`src/rtl/cruise_speed_regulator_if.sv`:
```
// ----------------------------------------------------------------------------
// cruise_speed_regulator_if
//
// Bundles every signal exchanged between the cruise regulator and the rest of
// the vehicle: the driver controls, the current speed, the comparator result
// flags coming back, and the regulator's outputs.
//
// Signals
//   speed        [7:0]  current vehicle speed (unsigned)
//   set_btn              latch speed as target and engage (level)
//   inc_btn / dec_btn    target +1 / -1 on each rising edge (level)
//   cancel / brake       disengage
//   G / Eq / L           comparator flags: speed >, ==, < target
//   target       [7:0]  cruise target, feeds comparator b input
//   active               cruise engaged
//   accel_pulse          one-cycle throttle-up request
//   decel_pulse          one-cycle throttle-down request
//   state        [1:0]  IDLE=00, HOLD=01, ACCEL=10, DECEL=11
//   flag_err             previous cycle's flags were not one-hot
//
// Modports
//   master : vehicle / comparator side (drives controls and flags)
//   slave  : the regulator itself
// ----------------------------------------------------------------------------
interface cruise_speed_regulator_if;
  logic [7:0] speed;
  logic       set_btn;
  logic       inc_btn;
  logic       dec_btn;
  logic       cancel;
  logic       brake;
  logic       G;
  logic       Eq;
  logic       L;
  logic [7:0] target;
  logic       active;
  logic       accel_pulse;
  logic       decel_pulse;
  logic [1:0] state;
  logic       flag_err;

  modport master (
    output speed, set_btn, inc_btn, dec_btn, cancel, brake, G, Eq, L,
    input  target, active, accel_pulse, decel_pulse, state, flag_err
  );

  modport slave (
    input  speed, set_btn, inc_btn, dec_btn, cancel, brake, G, Eq, L,
    output target, active, accel_pulse, decel_pulse, state, flag_err
  );
endinterface

```
`src/rtl/cruise_speed_regulator.sv`:
```
// ----------------------------------------------------------------------------
// cruise_speed_regulator
//
// Closed-loop cruise controller. Holds the target speed (driven to the
// comparator's b input), reads back the comparator's G/Eq/L flags and turns a
// persistent "too slow" / "too fast" indication into rate-limited
// accelerate / decelerate pulses. Driver controls engage, cancel and trim the
// target.
//
// Ports
//   clk    : system clock, everything on the rising edge
//   rst_n  : synchronous active-low reset
//   bus    : cruise_speed_regulator_if.slave (controls, flags, outputs)
//
// Parameters
//   HYST_CYCLES : consecutive identical non-Eq samples needed to leave HOLD
//   STEP_DIV    : cycles between successive accel/decel pulses
//   MIN_SPEED   : lowest legal target
//   MAX_SPEED   : highest legal target
// ----------------------------------------------------------------------------
module cruise_speed_regulator #(
  parameter int         HYST_CYCLES = 4,
  parameter int         STEP_DIV    = 8,
  parameter logic [7:0] MIN_SPEED   = 8'd30,
  parameter logic [7:0] MAX_SPEED   = 8'd200
) (
  input  logic                      clk,
  input  logic                      rst_n,
  cruise_speed_regulator_if.slave   bus
);

  localparam logic [1:0] ST_IDLE  = 2'b00;
  localparam logic [1:0] ST_HOLD  = 2'b01;
  localparam logic [1:0] ST_ACCEL = 2'b10;
  localparam logic [1:0] ST_DECEL = 2'b11;

  // The hysteresis counter may briefly hold HYST_CYCLES+1 (a carried-over G/L
  // sample followed by another when HYST_CYCLES is 1), so size for that.
  localparam int              HCW        = $clog2(HYST_CYCLES + 2);
  localparam int              SCW        = $clog2(STEP_DIV);
  localparam logic [HCW-1:0]  HYST_LIMIT = HCW'(HYST_CYCLES);
  localparam logic [SCW-1:0]  STEP_LAST  = SCW'(STEP_DIV - 1);

  // Direction encoding for the hysteresis run currently being counted.
  localparam logic DIR_G = 1'b0;
  localparam logic DIR_L = 1'b1;

  // --------------------------------------------------------------------------
  // State
  // --------------------------------------------------------------------------
  logic [1:0]     state_reg,    state_next;
  logic [7:0]     target_reg,   target_next;
  logic           active_reg,   active_next;
  logic           flag_err_reg, flag_err_next;
  logic           accel_reg,    accel_next;
  logic           decel_reg,    decel_next;
  logic [HCW-1:0] hyst_cnt_reg, hyst_cnt_next;
  logic           hyst_dir_reg, hyst_dir_next;
  logic [SCW-1:0] step_cnt_reg, step_cnt_next;
  logic           inc_prev_reg;
  logic           dec_prev_reg;

  // --------------------------------------------------------------------------
  // Input decode
  // --------------------------------------------------------------------------
  logic flags_valid;
  logic sample_l;
  logic sample_g;
  logic inc_edge;
  logic dec_edge;
  logic set_ok;
  logic stop_req;
  logic inc_ok;
  logic dec_ok;

  // Exactly one flag high: odd parity rules out 0 and 2 set, and the extra
  // term rules out all three.
  assign flags_valid = (bus.G ^ bus.Eq ^ bus.L) & ~(bus.G & bus.Eq & bus.L);
  assign sample_l    = flags_valid & bus.L;
  assign sample_g    = flags_valid & bus.G;

  assign inc_edge = bus.inc_btn & ~inc_prev_reg;
  assign dec_edge = bus.dec_btn & ~dec_prev_reg;

  assign stop_req = bus.brake | bus.cancel;
  assign set_ok   = bus.set_btn && (bus.speed >= MIN_SPEED) && (bus.speed <= MAX_SPEED);

  // A trim request only counts when it actually moves the target; a press
  // at a limit or a simultaneous inc+dec falls through to flag regulation.
  assign inc_ok = active_reg && inc_edge && !dec_edge && (target_reg < MAX_SPEED);
  assign dec_ok = active_reg && dec_edge && !inc_edge && (target_reg > MIN_SPEED);

  // --------------------------------------------------------------------------
  // Next-state logic
  // --------------------------------------------------------------------------
  logic [HCW-1:0] hyst_run;

  always_comb begin
    state_next    = state_reg;
    target_next   = target_reg;
    active_next   = active_reg;
    hyst_cnt_next = hyst_cnt_reg;
    hyst_dir_next = hyst_dir_reg;
    hyst_run      = '0;

    // flag_err is reported in every state, including IDLE.
    flag_err_next = ~flags_valid;

    if (stop_req) begin
      state_next    = ST_IDLE;
      active_next   = 1'b0;
      hyst_cnt_next = '0;
    end else if (set_ok) begin
      target_next   = bus.speed;
      state_next    = ST_HOLD;
      active_next   = 1'b1;
      hyst_cnt_next = '0;
    end else if (inc_ok) begin
      target_next   = target_reg + 8'd1;
      state_next    = ST_HOLD;
      hyst_cnt_next = '0;
    end else if (dec_ok) begin
      target_next   = target_reg - 8'd1;
      state_next    = ST_HOLD;
      hyst_cnt_next = '0;
    end else begin
      case (state_reg)
        ST_HOLD: begin
          if (sample_l || sample_g) begin
            // Extend the run only if it is the same direction as before.
            if ((hyst_cnt_reg != '0) && (hyst_dir_reg == sample_l))
              hyst_run = hyst_cnt_reg + HCW'(1);
            else
              hyst_run = HCW'(1);
            hyst_dir_next = sample_l ? DIR_L : DIR_G;
            if (hyst_run >= HYST_LIMIT) begin
              state_next    = sample_l ? ST_ACCEL : ST_DECEL;
              hyst_cnt_next = '0;
            end else begin
              hyst_cnt_next = hyst_run;
            end
          end else begin
            // Eq or an invalid sample breaks the run.
            hyst_cnt_next = '0;
          end
        end

        ST_ACCEL: begin
          if (!sample_l) begin
            // Leaving on an opposite-direction sample seeds the DECEL run.
            state_next    = ST_HOLD;
            hyst_cnt_next = sample_g ? HCW'(1) : '0;
            hyst_dir_next = DIR_G;
          end
        end

        ST_DECEL: begin
          if (!sample_g) begin
            state_next    = ST_HOLD;
            hyst_cnt_next = sample_l ? HCW'(1) : '0;
            hyst_dir_next = DIR_L;
          end
        end

        default: begin
          // IDLE: flags are ignored.
        end
      endcase
    end
  end

  // --------------------------------------------------------------------------
  // Step counter and pulse generation. The counter restarts on every entry
  // into ACCEL/DECEL, so the first pulse lands on the STEP_DIV-th cycle in the
  // state. Pulses are registered from the next-state values so they line up
  // with the state/counter they belong to and never glitch.
  // --------------------------------------------------------------------------
  logic moving_next;

  always_comb begin
    moving_next   = (state_next == ST_ACCEL) || (state_next == ST_DECEL);
    step_cnt_next = '0;
    if (moving_next && (state_next == state_reg)) begin
      if (step_cnt_reg == STEP_LAST)
        step_cnt_next = '0;
      else
        step_cnt_next = step_cnt_reg + SCW'(1);
    end
    accel_next = (state_next == ST_ACCEL) && (step_cnt_next == STEP_LAST);
    decel_next = (state_next == ST_DECEL) && (step_cnt_next == STEP_LAST);
  end

  // --------------------------------------------------------------------------
  // Registers
  // --------------------------------------------------------------------------
  always_ff @(posedge clk) begin
    if (!rst_n) begin
      state_reg    <= ST_IDLE;
      target_reg   <= 8'd0;
      active_reg   <= 1'b0;
      flag_err_reg <= 1'b0;
      accel_reg    <= 1'b0;
      decel_reg    <= 1'b0;
      hyst_cnt_reg <= '0;
      hyst_dir_reg <= DIR_G;
      step_cnt_reg <= '0;
      inc_prev_reg <= 1'b0;
      dec_prev_reg <= 1'b0;
    end else begin
      state_reg    <= state_next;
      target_reg   <= target_next;
      active_reg   <= active_next;
      flag_err_reg <= flag_err_next;
      accel_reg    <= accel_next;
      decel_reg    <= decel_next;
      hyst_cnt_reg <= hyst_cnt_next;
      hyst_dir_reg <= hyst_dir_next;
      step_cnt_reg <= step_cnt_next;
      // Button history always tracks the pins so a press held through IDLE
      // or a higher-priority command is not seen as a fresh edge later.
      inc_prev_reg <= bus.inc_btn;
      dec_prev_reg <= bus.dec_btn;
    end
  end

  // --------------------------------------------------------------------------
  // Outputs
  // --------------------------------------------------------------------------
  assign bus.target      = target_reg;
  assign bus.active      = active_reg;
  assign bus.accel_pulse = accel_reg;
  assign bus.decel_pulse = decel_reg;
  assign bus.state       = state_reg;
  assign bus.flag_err    = flag_err_reg;

endmodule

```
`src/flat_wrapper.sv`:
```
// flat-port wrapper written by rule: the top's interface ports become plain ports
module cruise_speed_regulator_flat 
#(
  parameter int         HYST_CYCLES = 4,
  parameter int         STEP_DIV    = 8,
  parameter logic [7:0] MIN_SPEED   = 8'd30,
  parameter logic [7:0] MAX_SPEED   = 8'd200
)
  (clk, rst_n, bus_speed, bus_set_btn, bus_inc_btn, bus_dec_btn, bus_cancel, bus_brake, bus_G, bus_Eq, bus_L, bus_target, bus_active, bus_accel_pulse, bus_decel_pulse, bus_state, bus_flag_err);
  cruise_speed_regulator_if bus_i ();
  input  logic clk;
  input  logic rst_n;
  input wire logic [$bits(bus_i.speed)-1:0] bus_speed;
  input wire logic [$bits(bus_i.set_btn)-1:0] bus_set_btn;
  input wire logic [$bits(bus_i.inc_btn)-1:0] bus_inc_btn;
  input wire logic [$bits(bus_i.dec_btn)-1:0] bus_dec_btn;
  input wire logic [$bits(bus_i.cancel)-1:0] bus_cancel;
  input wire logic [$bits(bus_i.brake)-1:0] bus_brake;
  input wire logic [$bits(bus_i.G)-1:0] bus_G;
  input wire logic [$bits(bus_i.Eq)-1:0] bus_Eq;
  input wire logic [$bits(bus_i.L)-1:0] bus_L;
  output wire logic [$bits(bus_i.target)-1:0] bus_target;
  output wire logic [$bits(bus_i.active)-1:0] bus_active;
  output wire logic [$bits(bus_i.accel_pulse)-1:0] bus_accel_pulse;
  output wire logic [$bits(bus_i.decel_pulse)-1:0] bus_decel_pulse;
  output wire logic [$bits(bus_i.state)-1:0] bus_state;
  output wire logic [$bits(bus_i.flag_err)-1:0] bus_flag_err;
  assign bus_i.speed = bus_speed;
  assign bus_i.set_btn = bus_set_btn;
  assign bus_i.inc_btn = bus_inc_btn;
  assign bus_i.dec_btn = bus_dec_btn;
  assign bus_i.cancel = bus_cancel;
  assign bus_i.brake = bus_brake;
  assign bus_i.G = bus_G;
  assign bus_i.Eq = bus_Eq;
  assign bus_i.L = bus_L;
  assign bus_target = bus_i.target;
  assign bus_active = bus_i.active;
  assign bus_accel_pulse = bus_i.accel_pulse;
  assign bus_decel_pulse = bus_i.decel_pulse;
  assign bus_state = bus_i.state;
  assign bus_flag_err = bus_i.flag_err;
  cruise_speed_regulator #(.HYST_CYCLES(HYST_CYCLES), .STEP_DIV(STEP_DIV), .MIN_SPEED(MIN_SPEED), .MAX_SPEED(MAX_SPEED)) u_core (.clk(clk), .rst_n(rst_n), .bus(bus_i));
endmodule
```
`config.mk`:
```
export PLATFORM = ihp-sg13g2
export DESIGN_NAME = cruise_speed_regulator_flat
export DESIGN_NICKNAME = d
export VERILOG_FILES = /design/src/rtl/cruise_speed_regulator_if.sv /design/src/rtl/cruise_speed_regulator.sv /design/src/flat_wrapper.sv
export SDC_FILE = /design/constraint.sdc
export NUM_CORES = 1
export LEC_CHECK = 0
export ABC_AREA = 1
export BUFFER_PORTS_ARGS = -buffer_cell sg13g2_buf_2
export CORE_MARGIN = 24
export CORE_UTILIZATION = 30
export CTS_CLUSTER_DIAMETER = 100
export DETAILED_ROUTE_END_ITERATION = 6
export PLACE_DENSITY_LB_ADDON = 0.2
export SLEW_MARGIN = 10
export SYNTH_ARGS = -nofsm -noshare
export SYNTH_HDL_FRONTEND = slang
export SYNTH_SLANG_ARGS = --single-unit
```
`constraint.sdc`:
```
create_clock -name clk -period 5.2 [get_ports clk]
set_clock_uncertainty 0.2 [all_clocks]
set_input_delay 1.3 -clock clk [delete_from_list [all_inputs] [get_ports clk]]
set_output_delay 1.3 -clock clk [all_outputs]
set_load 0.005 [all_outputs]
```
==> flow_summary.json <==
{
  "ys_types": 26,
  "finalHoldViolations": 0,
  "clock-sinks": 22,
  "final.min_clock_period_ns": 2.78,
  "cp.required_ns": 5.06,
  "netlist_top_cells_area": "dfrbpq_1 40%, a21oi_1 10%, nand2_1 8.5%, inv_1 6.6%, o21ai_1 6.0%",
  "cts_made_buffers": 5,
  "post_dp_cell_area_mm2": 0.00310,
  "rsz0062_at_grt": "no",
  "power.density_mw_per_mm2": 112,
  "syn2layout_area_growth_pct": 16.9,
  "postCtsSetupBuffers": 0,
  "synth_top_area_share_pct": 39.5,
  "syn_avg_cell_area_um2": 12.7,
  "max_freq_ghz": 0.360,
  "clockRootBuffer": "buf_4",
  "cp_max_fo": 8,
  "setup_ws_ns": 2.42,
  "core_area_mm2": 0.00862,
  "grt_pass1_wl_um": 8580,
  "place_worst_setup_slack_ns": 2.22,
  "tns_ns": 0,
  "crit_arrival_ns": 2.64,
  "rows": 24,
  "dp.final_hpwl_um": 4550,
  "port_buffers": 31,
  "dieArea_mm2": 0.0205,
  "grt_max_degree": 9,
  "ys_warn_count": 1,
  "ir_drop_uv": 898,
  "cp-end-kind": "register",
  "largest_register_ffs": 8,
  "globalplace.congestion": 0.473,
  "die_w_um": 143,
  "via_per_inst": 5.22,
  "wl_per_cell_um": 20.2,
  "route.vias.total": 1426,
  "p_leak_nw": 341,
  "postSynthCellCount": 214,
  "outcome": "finished clean",
  "min_path_type": "register to register",
  "htree_levels": 2,
  "tightest_slew_ns": 0.353,
  "dr.pass1.iters": 4,
  "ys_ff_latch": 22,
  "setup_viol": 0,
  "crit_type": "input port to register",
  "layout-drive-gt1-share_pct": 17.6,
  "tap_cells": 0,
  "cts_resized": 0,
  "synth_mux_area_share_pct": 0,
  "grtUsageTotal_pct": 3.78,
  "synth_xor_area_share_pct": 3.19,
  "drtIter0Drc": 74,
  "cap_violations": 0,
  "postRouteAntennaNets": 0,
  "antenna_found_initial": 0,
  "synth-compound-area-share_pct": 17.8,
  "drc": 0,
  "die_y_um": 143,
  "yosysTopAreaCell": "dfrbpq_1",
  "grt.overflow.total": 0,
  "cp-start-kind": "input port",
  "cts-hold-fix-buffers": 0,
  "routed_wl_um": 5510,
  "fin_crit_sh_pct": 53.5,
  "start_util_pct": 31.6,
  "yosys.area_share.simple_pct": 28.1,
  "cts_tree": "built",
  "ys_seq_area_share_pct": 39.5,
  "drv_slew": 0,
  "grt_pass1_vias": 1448,
  "max_slew_margin_pct": 85.9,
  "clk_latency_ns": 0.19,
  "path_clk_slew_ns": 0.04,
  "antennaDiodeCount": 0,
  "synth_comb_area_leader": "simple AND/OR/NAND/NOR gates",
  "synth.cell_area_mm2": 0.00273,
  "io_pins": 32,
  "layout.cell_area.non_filler_mm2": 0.00319,
  "layout.nets": 291,
  "drv_fanout": 0,
  "cts.path.max_buffers": 2
}
## final timing paths
check | slack (ns) | startpoint | to | cells after the start
max | 2.42 | bus_inc_btn | u_core.bus.target[6] | 17
max reg2reg | 3.33 | u_core.bus.target[6] | u_core.bus.target[3] | 12
min | 0.11 | u_core.step_cnt_reg[0] | u_core.step_cnt_reg[0] | 1
min reg2reg | 0.11 | u_core.step_cnt_reg[0] | u_core.step_cnt_reg[0] | 1
## final cells by class
cell class | instances | area (um^2)
Tie cell | 22 | 160
Fill cell | 606 | 5430
Clock inverter | 2 | 10.9
Inverter | 37 | 220
Multi-Input combinational cell | 150 | 1340
Clock buffer | 5 | 72.6
Timing Repair Buffer | 35 | 310
Sequential cell | 22 | 1080
## cell families (layout without fill, tap and decap cells)
logic type / Yosys count / count (layout)
AOI/OAI and AO/OA: 52 / 52
xor gates and xnor gates: 6 / 6
buffers and inverters: 41 / 79
DFF: 22 / 22
other: 1 / 22
and+or+nand+nor: 92 / 92
## cell usage after synthesis, drive strengths merged
| library cell | number |
|---|---|
| a21o | 2 |
| a21oi | 31 |
| a221oi | 1 |
| and2 | 1 |
| buf | 4 |
| dfrbpq | 22 |
| inv | 37 |
| nand2 | 37 |
| nand2b | 2 |
| nand3 | 10 |
| nand4 | 2 |
| nor2 | 23 |
| nor2b | 6 |
| nor3 | 9 |
| nor4 | 2 |
| o21ai | 18 |
| tiehi | 1 |
| xnor2 | 5 |
| xor2 | 1 |
## layout by cell type, fill, tap and decap left out
| cell type | count |
|---|---|
| buf_1 | 4 |
| and2_1 | 1 |
| nor2_2 | 1 |
| xor2_1 | 1 |
| nand2_1 | 32 |
| nand4_1 | 2 |
| inv_2 | 3 |
| nor2b_1 | 5 |
| a21o_1 | 2 |
| inv_1 | 35 |
| buf_2 | 31 |
| nor4_1 | 2 |
| nor3_1 | 8 |
| tiehi | 22 |
| nand3_1 | 10 |
| nand2b_1 | 2 |
| nor2b_2 | 1 |
| a21oi_1 | 31 |
| inv_8 | 1 |
| o21ai_1 | 18 |
| buf_4 | 5 |
| dfrbpq_1 | 22 |
| a221oi_1 | 1 |
| nor3_2 | 1 |
| nor2_1 | 22 |
| xnor2_1 | 5 |
| nand2_2 | 5 |
## critical path, stage by stage
cell     delay [ns]
buf_2          0.06
inv_2          0.03
nor2_2         0.05
nor2b_2        0.15
nand2_2        0.09
buf_1          0.21
inv_8          0.05
nor2_1         0.04
nor2_1         0.12
nand3_1        0.12
nand2_2        0.07
nand2_2        0.07
nand2_1        0.05
nand2_1        0.05
nand3_1        0.05
nand2_1        0.06
a21oi_1        0.07
## where the power goes
group | switching (mW) | total (mW) | internal (mW)
sequential | 0.00356 | 0.237 | 0.234
clock | 0.0396 | 0.0765 | 0.0366
combinational | 0.0258 | 0.0432 | 0.0174
## metal layers
layer	share of wire [%]	global-route usage [%]	vias to the layer above	wire length (um)
Metal5	0	0	-	0
Metal1	-	-	803	-
Metal2	54	9.07	616	2960
Metal3	45	6.33	7	2500
Metal4	0.84	0	0	46
## through the flow
step | util (%) | hold WS (ns) | std cells | power [mW]
6_report | 37.0 | 0.107 | 273 | 0.357
5_1_grt | 37.0 | 0.131 | 273 | 0.372
4_1_cts | 37.0 | 0.108 | 273 | 0.360
3_5_place_dp | 36.0 | 0.0936 | 266 | 0.284
3_3_place_gp | 36.0 | 0.0873 | 266 | 0.284
2_1_floorplan | - | 0.0669 | 235 | 0.269
Power figures use the tool's default switching activity.
